**src/rtl/calculadora_param.sv**
```systemverilog
// Parametrised calculator: seven single-cycle operations plus a WIDTH-cycle
// shift-add multiply, with a valid/busy handshake and carry/overflow/zero flags.
module calculadora_param #(
  parameter int WIDTH = 8
) (
  input  logic             clk,
  input  logic             rst,
  input  logic             en,
  input  logic [WIDTH-1:0] a,
  input  logic [WIDTH-1:0] b,
  input  logic [2:0]       MODO,
  output logic [WIDTH-1:0] c,
  output logic             valid,
  output logic             busy,
  output logic             carry,
  output logic             ovf,
  output logic             zero
);

  localparam int CNT_W = (WIDTH > 1) ? $clog2(WIDTH) : 1;
  localparam int MSB   = WIDTH - 1;

  typedef enum logic [2:0] {
    OP_ADD = 3'b000,
    OP_SUB = 3'b001,
    OP_MUL = 3'b010,
    OP_AND = 3'b011,
    OP_OR  = 3'b100,
    OP_XOR = 3'b101,
    OP_ACC = 3'b110,
    OP_CLR = 3'b111
  } op_e;

  typedef enum logic {S_IDLE, S_MUL} state_e;

  state_e             state_q, state_d;
  logic [WIDTH-1:0]   c_q, c_d;
  logic               valid_q, valid_d;
  logic               carry_q, carry_d;
  logic               ovf_q, ovf_d;
  logic               zero_q, zero_d;
  logic [2*WIDTH-1:0] mcand_q, mcand_d;
  logic [WIDTH-1:0]   mplier_q, mplier_d;
  logic [2*WIDTH-1:0] prod_q, prod_d;
  logic [CNT_W-1:0]   cnt_q, cnt_d;

  op_e                op;
  logic [WIDTH-1:0]   add_lhs, add_rhs;
  logic [WIDTH:0]     sum, diff;
  logic               add_ovf, sub_ovf;
  logic [2*WIDTH-1:0] prod_next;
  logic               write;
  logic [WIDTH-1:0]   res_c;
  logic               res_carry, res_ovf;

  always_comb begin
    // NOTE: every variable gets a default before any branch, so no path leaves one unassigned and no latch is inferred.
    state_d   = state_q;
    c_d       = c_q;
    valid_d   = 1'b0;
    carry_d   = carry_q;
    ovf_d     = ovf_q;
    zero_d    = zero_q;
    mcand_d   = mcand_q;
    mplier_d  = mplier_q;
    prod_d    = prod_q;
    cnt_d     = cnt_q;
    write     = 1'b0;
    res_c     = '0;
    res_carry = 1'b0;
    res_ovf   = 1'b0;

    op        = op_e'(MODO);
    // ACC reuses the adder with the current result as the left operand.
    add_lhs   = (op == OP_ACC) ? c_q : a;
    add_rhs   = (op == OP_ACC) ? a : b;
    sum       = {1'b0, add_lhs} + {1'b0, add_rhs};
    diff      = {1'b0, a} - {1'b0, b};
    add_ovf   = (add_lhs[MSB] == add_rhs[MSB]) && (sum[MSB] != add_lhs[MSB]);
    sub_ovf   = (a[MSB] != b[MSB]) && (diff[MSB] != a[MSB]);
    prod_next = prod_q + (mplier_q[0] ? mcand_q : '0);

    unique case (state_q)
      S_IDLE: begin
        if (en) begin
          if (op == OP_MUL) begin
            state_d  = S_MUL;
            mcand_d  = {{WIDTH{1'b0}}, a};
            mplier_d = b;
            prod_d   = '0;
            cnt_d    = '0;
          end else begin
            write = 1'b1;
            unique case (op)
              OP_ADD, OP_ACC: begin
                res_c     = sum[MSB:0];
                res_carry = sum[WIDTH];
                res_ovf   = add_ovf;
              end
              OP_SUB: begin
                res_c     = diff[MSB:0];
                res_carry = diff[WIDTH];
                res_ovf   = sub_ovf;
              end
              OP_AND:  res_c = a & b;
              OP_OR:   res_c = a | b;
              OP_XOR:  res_c = a ^ b;
              default: res_c = '0;
            endcase
          end
        end
      end
      S_MUL: begin
        // One multiplier bit per edge, LSB first; the last step writes the result.
        prod_d   = prod_next;
        mcand_d  = mcand_q << 1;
        mplier_d = mplier_q >> 1;
        cnt_d    = cnt_q + CNT_W'(1);
        if (cnt_q == CNT_W'(WIDTH - 1)) begin
          state_d = S_IDLE;
          write   = 1'b1;
          res_c   = prod_next[MSB:0];
          res_ovf = |prod_next[2*WIDTH-1:WIDTH];
        end
      end
      default: state_d = S_IDLE;
    endcase

    if (write) begin
      c_d     = res_c;
      carry_d = res_carry;
      ovf_d   = res_ovf;
      zero_d  = (res_c == '0);
      valid_d = 1'b1;
    end
  end

  always_ff @(posedge clk or negedge rst) begin
    if (!rst) begin
      state_q  <= S_IDLE;
      c_q      <= '0;
      valid_q  <= 1'b0;
      carry_q  <= 1'b0;
      ovf_q    <= 1'b0;
      zero_q   <= 1'b1;
      // NOTE: the multiply datapath registers are reset as well, so an aborted multiply leaves no stale state behind.
      mcand_q  <= '0;
      mplier_q <= '0;
      prod_q   <= '0;
      cnt_q    <= '0;
    end else begin
      // NOTE: non-blocking assignments make every flop sample the pre-edge values, independent of statement order.
      state_q  <= state_d;
      c_q      <= c_d;
      valid_q  <= valid_d;
      carry_q  <= carry_d;
      ovf_q    <= ovf_d;
      zero_q   <= zero_d;
      mcand_q  <= mcand_d;
      mplier_q <= mplier_d;
      prod_q   <= prod_d;
      cnt_q    <= cnt_d;
    end
  end

  assign c     = c_q;
  assign valid = valid_q;
  assign busy  = (state_q == S_MUL);
  assign carry = carry_q;
  assign ovf   = ovf_q;
  assign zero  = zero_q;

endmodule

```
**config.mk**
```make
export PLATFORM = asap7
export DESIGN_NAME = calculadora_param
export DESIGN_NICKNAME = d
export VERILOG_FILES = /design/src/rtl/calculadora_param.sv
export SDC_FILE = /design/constraint.sdc
export NUM_CORES = 1
export LEC_CHECK = 0
export ABC_AREA = 1
export BUFFER_PORTS_ARGS = -buffer_cell BUFx2_ASAP7_75t_R
export CAP_MARGIN = 20
export CORE_UTILIZATION = 50
export CORNER = TC
export DETAILED_ROUTE_END_ITERATION = 12
export PLACE_DENSITY_LB_ADDON = 0.25
export REMOVE_ABC_BUFFERS = 1
export SYNTH_ARGS = -nofsm -noshare
export SYNTH_HDL_FRONTEND = slang
export SYNTH_SLANG_ARGS = --single-unit
```
**constraint.sdc**
```tcl
# times in ps, capacitances in fF
create_clock -name clk -period 370 [get_ports clk]
set_input_delay 18.5 -clock clk [delete_from_list [all_inputs] [get_ports clk]]
set_output_delay 18.5 -clock clk [all_outputs]
set_load 5 [all_outputs]
```
**Word-level counts from Yosys, hierarchy flattened**

Cells that the tools add are included.

- Flip-flop bits (word level): 56
- Latch bits: 0
- Bits in writable memories: 0
- Memory bits (read-only): 0
- Output and inout bits: 13
- Logic and storage cells: 76
- Memories: 0

- Add/subtract/negate cells: 4
- Multipliers: 0
- Divide/modulo/power cells: 0
- Magnitude comparators: 0
- Eq/ne operators: 13
- Shift-type cells: 0
- Multiplexer cells: 38
- Bitwise logic cells: 4
- Reductions and logical operators: 7

Operator list:

| operator | count |
|---|---|
| 16-bit two-way mux | 5 |
| 16-bit case mux with 2 select lines | 2 |
| 8-bit two-way mux | 7 |
| 8-bit case mux with 5 select lines | 1 |
| 8-bit case mux with 2 select lines | 2 |
| 16-bit adder | 1 |
| 1-bit two-way mux | 13 |
| 3-bit == test, second input constant | 4 |
| 1-bit case mux with 2 select lines | 5 |
| 8-bit by 8-bit adder with 9-bit output | 1 |
| 8-bit by 8-bit subtractor with 9-bit output | 1 |
| 8-bit bitwise AND | 1 |
| 8-bit zero test | 1 |
| 8-bit bitwise OR | 1 |
| 8-bit OR reduction | 1 |
| 8-bit bitwise XOR | 1 |
| 3-bit by 2-bit == test with 1-bit output, second input constant | 2 |
| 3-bit two-way mux | 2 |
| 3-bit case mux with 2 select lines | 1 |
| 2-bit inequality test, second input constant | 2 |
| 3-bit by 1-bit adder with 3-bit output, second input constant | 1 |
| 3-bit by 1-bit == test with 1-bit output, second input constant | 1 |
| 3-bit zero test | 1 |
| 1-bit inequality test | 3 |
| 5 further kinds | 6 |

**Longest topological paths before layout**

Gate-level depths: netlist of run 1.

- Word-level depth: 9
- Depth in mapped cells: 17
- Depth with buffers taken out: 16

**Worst setup path before layout of run 1**

Ideal clock, no wire load.

- Path kind: input-to-reg
- Start: input port a[1]
- End: register zero_q, in the netlist zero
- Setup time: 24.3 ps
- Arrival time: 360.1 ps
- Setup slack: -14.3 ps
- Stages: 15
- Buffers on the path: 1
- Cell sequence: BUFx2 -> INVx1 -> FAx1 -> INVx1 -> MAJx2 -> MAJx2 -> OAI21x1 -> MAJx2 -> FAx1 -> OA21x2 -> OA21x2 -> OAI21x1 -> AOI21x1 -> NAND3x1 -> OAI21x1

- Cells in the longest elaborated chain, start to end: 7

RTL lines:

| item | RTL line | RTL |
|---|---|---|
| start: declaration | 9 | `input logic [WIDTH-1:0] a,` |
| 8-bit two-way mux, on equally long branches | 75, 76 |  |
| 8-bit by 8-bit adder with 9-bit output | 77 | `sum = {1'b0, add_lhs} + {1'b0, add_rhs};` |
| 8-bit case mux with 5 select lines * | 94 | `unique case (op)` |
| 8-bit two-way mux * | 86 | `if (op == OP_MUL) begin` |
| 8-bit two-way mux * | 85 | `if (en) begin` |
| 8-bit case mux with 2 select lines * | 83 | `unique case (state_q)` |
| 8-bit zero test * | 133 | `zero_d = (res_c == '0);` |
| end signal: assignment | 158 | `zero_q <= zero_d;` |
| end: declaration | 41 | `logic zero_q, zero_d;` |

Mark *: on every way between the ends. The rest lies on a longest branch, timed or not.
A chain may end at the register's enable or synchronous reset.

**Worst setup path after layout of run 1**

- Start: register mplier_q[0]
- End: register ovf_q, in the netlist ovf

- Cells in the longest elaborated chain, start to end: 5

RTL lines:

| item | RTL line | RTL |
|---|---|---|
| start: declaration | 43 | `logic [WIDTH-1:0] mplier_q, mplier_d;` |
| start signal: assignment | 160 | `mplier_q <= mplier_d;` |
| 16-bit two-way mux | 81 | `prod_next = prod_q + (mplier_q[0] ? mcand_q : '0);` |
| 16-bit adder | 81 |  |
| 8-bit OR reduction | 123 | `res_ovf = \|prod_next[2*WIDTH-1:WIDTH];` |
| 1-bit two-way mux | 119 | `if (cnt_q == CNT_W'(WIDTH - 1)) begin` |
| 1-bit case mux with 2 select lines | 83 |  |
| end signal: assignment | 157 | `ovf_q <= ovf_d;` |
| end: declaration | 40 | `logic ovf_q, ovf_d;` |

Every way passes these cells.

==> run_results.csv, run 1 <==
group,metric,value,unit
status,status,"finished, violations left",
status,failed_checks,"setup timing",
worst_setup_path,reg2reg_depth,12,
flow_run,maxCapViolCount,0,
detailed_routing,drc,0,
clock_tree,cts.clk_slew.worst_paths,30,ps
global_routing,use_m3,0.1833,
detailed_routing,drtIter0Drc,96,
pwr,leakage,59.15,nW
final_layout,finalCoreUtilization,0.5858,
worst_setup_path,slowest_stage,"DFFASRHQNx1",
worst_setup_path,max_stage_delay,73,ps
pwr,peakVddDrop,5.697,mV
global_routing,grt_use_m2,0.2475,
detailed_routing,avgRoutedWirePerCell,1.849,um
yosys,netlist_area,75.69,um^2
floorplanning,start_util,0.5082,
global_routing,grt_use_total,0.09575,
clock_tree,cts_root_buf,"BUFx4",
yosys,synth_cells,625,
worst_setup_path,worstSetupEndpointType,"register",
floorplanning,row_count,45,
global_routing,grt_util_m4,0.01855,
global_routing,grt_overflow_total,0,
min_path,hold_path_class,"input port to register",
yosys,synthFlopType,"DFFASRHQNx1",
timing,final.min_clock_period,373.0,ps
final_layout,syn_to_final_growth,15.28,%
detailed_routing,routed_via_density,6.837,
timing,worst_slack,-2.969,ps
global_routing,grt_pass1_wl,2.572,mm
timing,finalCritPeriodShare,1.008,
yosys,async_flop_share,1.000,
pwr,power.density,17290,mW/mm^2
clock_tree,htreeDepth,2,
yosys,syn_area_per_cell,0.1211,um^2
final_layout,nNetsFinal,782,
worst_setup_path,critPathBufInv,2,
detailed_routing,dr.pass1.iters,4,
worst_setup_path,path_depth,12,
worst_setup_path,crit_type,"register to register",
clock_tree,numCtsBuffers,5,
floorplanning,core-area,148.9,um^2
floorplanning,die_x,14.30,um
worst_setup_path,cp_top_family,"simple AND/OR/NAND/NOR gates",
detailed_routing,vias,5777,
floorplanning,io_pins,35,
yosys,seq_area_frac_synth,0.2805,
yosys,ys_ff_latch,56,
clock_tree,cts.sink_count,56,
worst_setup_path,cp.required,415,ps
clock_tree,clkLatencyLatePin,63,ps
min_path,hp-start,"b[7]",
placed_design,dp.final_hpwl,1.258,mm
yosys,synth.distinct_cells,37,
yosys,yosysMostFrequentCell,"INVx1",
yosys,synth_top_area_cell,"DFFASRHQNx1",
timing,worstMarginPinSlew,189.5,ps
worst_setup_path,rr_startpoint,"mplier_q[0]",
placed_design,place_inst,833,
worst_setup_path,cp-start-kind,"register",
global_routing,grt_pass1_vias,5349,
placed_design,gp_congestion,0.5742,
timing,finalHoldViolCount,0,
floorplanning,die_h,14.30,um
worst_setup_path,worstPathArrival,418,ps
final_layout,drive_above_1_share,0.2556,
clock_tree,cts.path.max_buffers,2,
worst_setup_path,cp-startpoint,"mplier_q[0]",
timing,finalSetupTns,-2.969,ps
detailed_routing,wl_m2,641,um
worst_setup_path,cp_cell_sequence,"BUFx6f, OR3x1, NAND2x1, INVx1, AND2x2, NAND3x1, AND2x2, OA21x2, XOR2x2, NAND3x1, OAI21x1, NAND2x1",
yosys,yosysTopAreaCellShare,0.2805,
placed_design,port_buffers,34,
detailed_routing,m3_length,739,um
yosys,yosys_warnings,1,
floorplanning,dieArea,204.6,um^2
min_path,min_path_cells,3,
yosys,synth_area_leaders,"DFFASRHQNx1, NAND2x1, OAI21x1",
clock_tree,cts_tree,"built",
timing,max_slew_margin,0.4079,
timing,clock_skew,5.191,ps
global_routing,grt_max_degree,57,
final_layout,fill_cells,813,
worst_setup_path,worstPathMaxFanout,12,
pwr,total_power,0.001509,W
timing,fmaxAchievable,2681,MHz
detailed_routing,antenna_left,0,
global_routing,busiest_layer,"M2",
timing,setup_viol,1,
timing,final_max_slew_viol_count,0,
final_layout,instances_no_fill,845,
detailed_routing,route.m4.wl,156,um
yosys,synth_commonest_cells,"INVx1, NAND2x1, DFFASRHQNx1",
detailed_routing,wirelength,1.562,mm
timing,rsz0062_at_grt,"yes",
final_layout,antennaDiodeCount,0,
==> sequential cells by signal, indices dropped and copies added, names as in the netlist <==
name,count
carry,1
mcand_q,16
mplier_q,8
ovf,1
valid,1
zero,1
prod_q,16
cnt_q,3
c,8
busy,1
==> worst paths after layout <==
check / endpoint / slack [ps]
worst max-delay path: ovf / -3
worst min register to register: mplier_q[6] / 56
worst min-delay path: mplier_q[7] / 3
max in group asynchronous: zero / 288
min in group asynchronous: c[6] / 7
worst max register to register: ovf / -3
==> power breakdown <==
group | switching (W) | leakage [nW] | internal, W
logic | 0.000582 | 48.5 | 0.000470
registers | 0.0000649 | 9.66 | 0.000296
clock network | 0.0000597 | 0.964 | 0.0000356
==> stage by stage <==
stage	hold slack, ps	worst slack (ps)	instance area [um^2]
after global routing	1.934	-22.24	87.25
final	2.874	-2.969	87.25
after global placement	55.38	-13.13	85.99
after detailed placement	57.06	-17.66	85.99
after CTS	2.195	-4.756	87.01
after floorplan	-8.168	-111.1	76.37
==> logic make-up after synthesis <==
family                     count (synthesis)  synth area share
and+or+nand+nor                          190            0.2298
xor gates and xnor gates                  26           0.05529
AOI/OAI and AO/OA                        210            0.3233
adders and majority gates                  9           0.02042
DFF                                       56            0.2805
buffers and inverters                    133           0.09016
other                                      1         0.0005779
==> final cells by class <==
class	count	area (um^2)	share of cell area
clock inverter	1	0.1021	0.001170
clock buffer	6	0.6853	0.007854
timing repair buffer	88	7.392	0.08473
tie	56	2.449	0.02807
sequential	56	21.23	0.2433
tap	90	2.624	0.03008
inverter	113	5.103	0.05849
multi-input combinational	435	47.66	0.5463
==> worst register-to-register path, delay by kind of cell (launching register included) <==
kind                      cells  stage delay, ps
buffers and inverters         2              48
DFF                           1              73
xor gates and xnor gates      1              30
AOI/OAI and AO/OA             2              38
and+or+nand+nor               7             168
==> what timing repair did <==
item	in CTS	in global routing
resized for setup	1	1
setup buffers	0	2
setup endpoints to repair	1	3
hold endpoints to repair	9	0
hold buffers	3	0
==> routing by layer <==
metal | vias to the layer above | part of all wire
M7 | - | 0
M6 | 0 | 0
M5 | 0 | 0.016
M4 | 25 | 0.10
M3 | 340 | 0.47
M2 | 3166 | 0.41
M1 | 2246 | -
==> cell usage in the layout (no fill, tap or decap), drive strengths merged <==
cell type  count
AND2          31
AND3          11
AO21          38
AO22          29
AO221          1
AO32           3
AOI21         46
AOI211         8
AOI22          5
BUF           94
DFFASRHQN     56
FA             5
INV          114
MAJ            4
NAND2         76
NAND3          7
NOR2          44
NOR3           1
OA21          17
OA211          5
OA22           1
OAI21         49
OAI22          8
OR2            3
OR3           16
OR4            1
TIEHI         56
XNOR2          7
XOR2          19
No activity file was read; power rests on OpenSTA's default activity.
==> inputs of run 2 (changes only) <==
--- a/config.mk
+++ b/config.mk
@@ -8,6 +8,7 @@
 export ABC_AREA = 1
 export BUFFER_PORTS_ARGS = -buffer_cell BUFx2_ASAP7_75t_R
 export CAP_MARGIN = 20
+export CORE_MARGIN = 1.2
 export CORE_UTILIZATION = 50
 export CORNER = TC
 export DETAILED_ROUTE_END_ITERATION = 12
==> run_results.csv, run 2 (synthesis gave the netlist of run 1 again) <==
group,metric,value,unit
status,status,"finished, violations left",
status,failed_checks,"setup timing",
timing,final_max_slew_viol_count,0,
min_path,min_path_cells,3,
floorplanning,start_util,0.5082,
detailed_routing,routed_via_density,6.857,
placed_design,gp_congestion,0.5603,
clock_tree,clkLatencyLatePin,63,ps
floorplanning,io_pins,35,
clock_tree,cts_setup_buffers,0,
placed_design,pre_cts_slack,-19.18,ps
final_layout,drive_above_1_share,0.2563,
placed_design,dp.final_hpwl,1.281,mm
timing,whs,2.356,ps
final_layout,fill_cells,802,
pwr,clock_power_share,0.062,
floorplanning,core-area,148.9,um^2
worst_setup_path,worstPathArrival,424,ps
min_path,hold_path_class,"input port to register",
detailed_routing,avgRoutedWirePerCell,1.887,um
global_routing,grt_overflow_total,0,
pwr,p_int,0.0007991,W
worst_setup_path,rr_startpoint,"mplier_q[0]",
clock_tree,cts_tree,"built",
floorplanning,dieArea,216.2,um^2
min_path,hp-start,"b[7]",
timing,final.min_clock_period,378.4,ps
detailed_routing,drtIter0Drc,101,
floorplanning,row_count,45,
detailed_routing,drc,0,
detailed_routing,antenna_left,0,
timing,fmaxAchievable,2643,MHz
pwr,leakage,59.03,nW
pwr,p_sw_frac,0.4721,
worst_setup_path,worstSetupEndpointType,"register",
detailed_routing,dr.pass1.iters,3,
detailed_routing,vias,5808,
timing,worstMarginPinSlew,174.3,ps
final_layout,mostFrequentLayoutCells,"INVx1, NAND2x1, DFFASRHQNx1, TIEHIx1, OAI21x1",
final_layout,final_common_cell,"INVx1",
clock_tree,htreeDepth,2,
timing,finalSetupTns,-8.385,ps
clock_tree,cts_root_buf,"BUFx4",
global_routing,grt_pass1_vias,5377,
final_layout,top_regs,"mcand_q (16), prod_q (16)",
worst_setup_path,reg2reg_depth,14,
timing,setup_viol,1,
global_routing,grt_use_total,0.09406,
global_routing,grt_max_degree,51,
worst_setup_path,reg2reg_slack,-8,ps
floorplanning,die_x,14.70,um
clock_tree,cts.path.max_buffers,2,
detailed_routing,wirelength,1.598,mm
flow_run,maxCapViolCount,0,
timing,max_slew_margin,0.4553,
pwr,peakVddDrop,5.061,mV
pwr,power.density,17350,mW/mm^2
placed_design,port_buffers,34,
final_layout,register_area,21.23,um^2
min_path,whs_endpoint,"mplier_q[7]",
worst_setup_path,cp-start-kind,"register",
worst_setup_path,worstReg2RegEnd,"ovf",
global_routing,grt_pass1_wl,2.611,mm
worst_setup_path,worstPathMaxFanout,20,
pwr,p_seq_frac,0.238,
clock_tree,cts.sink_count,56,
timing,clock_skew,5.145,ps
clock_tree,numCtsBuffers,5,
final_layout,multiInputGateArea,47.66,um^2
final_layout,nNetsFinal,783,
final_layout,final_area,87.28,um^2
placed_design,placement.cell_area,85.99,um^2
final_layout,antennaDiodeCount,0,
pwr,p_sw,0.0007146,W
worst_setup_path,cp.required,416,ps
final_layout,finalCoreUtilization,0.5860,
timing,rsz0062_at_grt,"yes",
timing,finalHoldViolCount,0,
timing,finalCritPeriodShare,1.023,
clock_tree,cts.clk_slew.worst_paths,32,ps
worst_setup_path,crit_type,"register to register",
floorplanning,die_h,14.70,um
timing,worst_slack,-8.385,ps
pwr,pwr-share-comb,0.700,
final_layout,syn_to_final_growth,15.31,%
[run 2: per-stage QoR]
step           std cells  total power (W)
2_1_floorplan        660         0.001218
3_3_place_gp         833         0.001403
3_5_place_dp         833         0.001417
4_1_cts              847         0.001514
5_1_grt              847         0.001578
6_report             847         0.001514
[run 2: worst max path at each step]
stage	cells after the start	end	startpoint	slack, ps
2_1_floorplan	12	zero	busy	-111
3_3_place_gp	16	zero	b[0]	-14
3_5_place_dp	16	zero	b[0]	-19
4_1_cts	14	ovf	mplier_q[0]	-9
5_1_grt	14	ovf	mplier_q[0]	-25
6_report	14	ovf	mplier_q[0]	-8
[run 2: what timing repair did]
action                                  CTS  global route
hold buffers                              6             0
endpoints found under the hold margin     8             0
endpoints found under the setup margin    1             4
gates resized for setup                   1             1
pin swaps                                 0             0
cloned                                    0             0
[run 2: area by class of cell]
type,instances,area share
multi-input cells,435,0.5461
flip-flops and latches,56,0.2432
repair buffers,89,0.08520
inverters,113,0.05847
well taps,90,0.03007
tie cells,56,0.02807
clock buffers,6,0.006682
clock inverters,2,0.002172
[run 2: routing by layer]
layer,share of wire,GRT usage,wire (um),up-vias
M4,0.099,0.01817,159,25
M7,0,0,0,-
M2,0.40,0.2374,644,3201
M3,0.48,0.1853,766,333
M6,0,0,0,0
M1,-,-,-,2249
M5,0.018,0.01569,28,0
[run 2: critical path, stage by stage, from the launching register on]
cell and delay [ps]:
DFFASRHQNx1 73, BUFx6f 34, OR3x1 37, NAND2x1 26, NOR2x1 22, INVx1 15
OAI21x1 11, AO21x2 31, NAND2x1 14, NAND2x1 10, XOR2x2 35, NOR2x1 11
NAND2x1 13, OAI21x1 14, NAND2x1 14
[run 2: power by group through the flow]
| stage | logic, W | registers (W) | clock network [W] |
|---|---|---|---|
| after floorplan | 0.000847 | 0.000372 | 0 |
| after global placement | 0.00104 | 0.000364 | 0 |
| after detailed placement | 0.00105 | 0.000365 | 0 |
| after CTS | 0.00106 | 0.000359 | 0.0000964 |
| after global routing | 0.00111 | 0.000365 | 0.000102 |
| final | 0.00106 | 0.000360 | 0.0000946 |
==> inputs of run 3 (changes only) <==
--- a/config.mk
+++ b/config.mk
@@ -14,6 +14,7 @@
 export DETAILED_ROUTE_END_ITERATION = 12
 export PLACE_DENSITY_LB_ADDON = 0.25
 export REMOVE_ABC_BUFFERS = 1
+export SKIP_LAST_GASP = 1
 export SYNTH_ARGS = -nofsm -noshare
 export SYNTH_HDL_FRONTEND = slang
 export SYNTH_SLANG_ARGS = --single-unit
==> run_results.csv, run 3 (synthesis gave the netlist of run 1 again) <==
group,metric,value,unit
detailed_routing,drtIter0Drc,100,
global_routing,grt_use_total,0.09423,
timing,worst_slack,-18.28,ps
clock_tree,cts.clk_slew.worst_paths,32,ps
final_layout,mostFrequentLayoutCells,"INVx1, NAND2x1, BUFx3",
final_layout,final_common_cell,"INVx1",
detailed_routing,dr.pass1.iters,4,
floorplanning,io_pins,35,
pwr,total_power,0.001563,W
worst_setup_path,cp-start-kind,"register",
timing,max_slew_margin,0.4574,
worst_setup_path,worstSetupEndpointType,"register",
final_layout,drive_above_1_share,0.2727,
clock_tree,cts_tree,"built",
worst_setup_path,worstPathArrival,435,ps
final_layout,syn_to_final_growth,16.95,%
timing,clock_skew,5.620,ps
global_routing,grt_max_degree,51,
timing,finalCritPeriodShare,1.049,
detailed_routing,routed_via_density,6.865,
clock_tree,clkLatencyLatePin,64,ps
detailed_routing,antenna_left,0,
pwr,power.density,17660,mW/mm^2
floorplanning,dieArea,216.2,um^2
placed_design,port_buffers,34,
detailed_routing,drc,0,
pwr,leakage,60.89,nW
clock_tree,cts.sink_count,56,
floorplanning,die_h,14.70,um
timing,rsz0062_at_grt,"yes",
clock_tree,numCtsBuffers,5,
timing,worstMarginPinSlew,173.6,ps
timing,final_max_slew_viol_count,0,
worst_setup_path,worstPathMaxFanout,5,
placed_design,gp_congestion,0.5603,
timing,setup_viol,1,
clock_tree,cts.path.max_buffers,2,
placed_design,dp.final_hpwl,1.281,mm
detailed_routing,wirelength,1.646,mm
clock_tree,cts_root_buf,"BUFx4",
floorplanning,die_x,14.70,um
final_layout,final_area,88.52,um^2
final_layout,top_regs,"mcand_q (16), prod_q (16)",
global_routing,grt_pass1_wl,2.616,mm
final_layout,antennaDiodeCount,0,
final_layout,fill_cells,799,
worst_setup_path,crit_type,"register to register",
worst_setup_path,cp.required,416,ps
min_path,hold_path_class,"input port to register",
final_layout,finalCoreUtilization,0.5943,
detailed_routing,avgRoutedWirePerCell,1.914,um
placed_design,placement.cell_area,85.99,um^2
timing,fmaxAchievable,2575,MHz
pwr,peakVddDrop,5.312,mV
flow_run,maxCapViolCount,0,
status,failed_checks,"setup timing",
clock_tree,htreeDepth,2,
floorplanning,row_count,45,
floorplanning,start_util,0.5082,
timing,finalHoldViolCount,0,
status,status,"finished, violations left",
timing,final.min_clock_period,388.3,ps
floorplanning,core-area,148.9,um^2
detailed_routing,vias,5904,
final_layout,nNetsFinal,796,
global_routing,grt_pass1_vias,5385,
global_routing,grt_overflow_total,0,
==> run 3: cell types whose count changed in the layout (fill, tap and decap cells not counted), sizes merged <==
cell	before	now
BUF	95	108
==> run 3: critical path, stage by stage, from the launching register on <==
cell	delay, ps
DFFASRHQNx1	86
BUFx3	31
NOR2x1	15
XOR2x2	42
AND3x1	34
AND2x2	24
AO21x2	25
AO21x1	25
XNOR2x2	41
NAND3x1	21
OAI21x1	15
NAND2x1	14
==> run 3: metrics by stage <==
step / hold WS (ps) / worst slack (ps) / setup TNS, ps / std cells
floorplan: -8.168 / -111.1 / -634.8 / 660
CTS: 0.9386 / -12.08 / -12.08 / 847
global route: 0.4877 / -30.34 / -56.98 / 860
global placement: 18.29 / -13.52 / -22.35 / 833
finish: 2.146 / -18.28 / -18.28 / 860
detailed placement: 18.57 / -19.18 / -46.84 / 833
==> run 3: worst paths after layout <==
path                        startpoint           to  cells after the start  slack, ps
setup / recovery           mplier_q[0]          ovf                     11        -18
hold / removal                    b[7]  mplier_q[7]                      3          2
setup reg to reg           mplier_q[0]          ovf                     11        -18
hold reg to reg            mplier_q[6]  mplier_q[6]                      1         56
max in group asynchronous          rst     cnt_q[2]                      5        285
min in group asynchronous          rst         c[4]                      5         10
==> run 3: cell type report <==
type	count	area (um^2)	area share
Tap cell	90	2.624	0.02965
Sequential cell	56	21.23	0.2398
Inverter	113	5.147	0.05815
Timing Repair Buffer	102	8.631	0.09751
Clock inverter	2	0.1895	0.002141
Multi-Input combinational cell	435	47.66	0.5385
Clock buffer	6	0.5832	0.006589
Tie cell	56	2.449	0.02767
==> run 3: timing repair <==
item	CTS	global route
setup endpoints to repair	1	4
hold buffers	6	0
cloned	0	2
endpoints found under the hold margin	8	0
pin swaps	0	6
resized for setup	0	9
setup buffers	0	11
==> run 3: routing by layer <==
layer  up-vias  routed length (um)  track usage
M7           -                   0            0
M1        2275                   -            -
M2        3290                 663       0.2376
M6           0                   0            0
M5           0                  27      0.01569
M3         316                 797       0.1858
M4          23                 157      0.01817
==> run 3: report_power, final <==
group	switching (W)	internal (W)	total [W]
Clock	0.0000644	0.0000306	0.0000950
Combinational	0.000602	0.000505	0.00111
Sequential	0.0000650	0.000296	0.000361
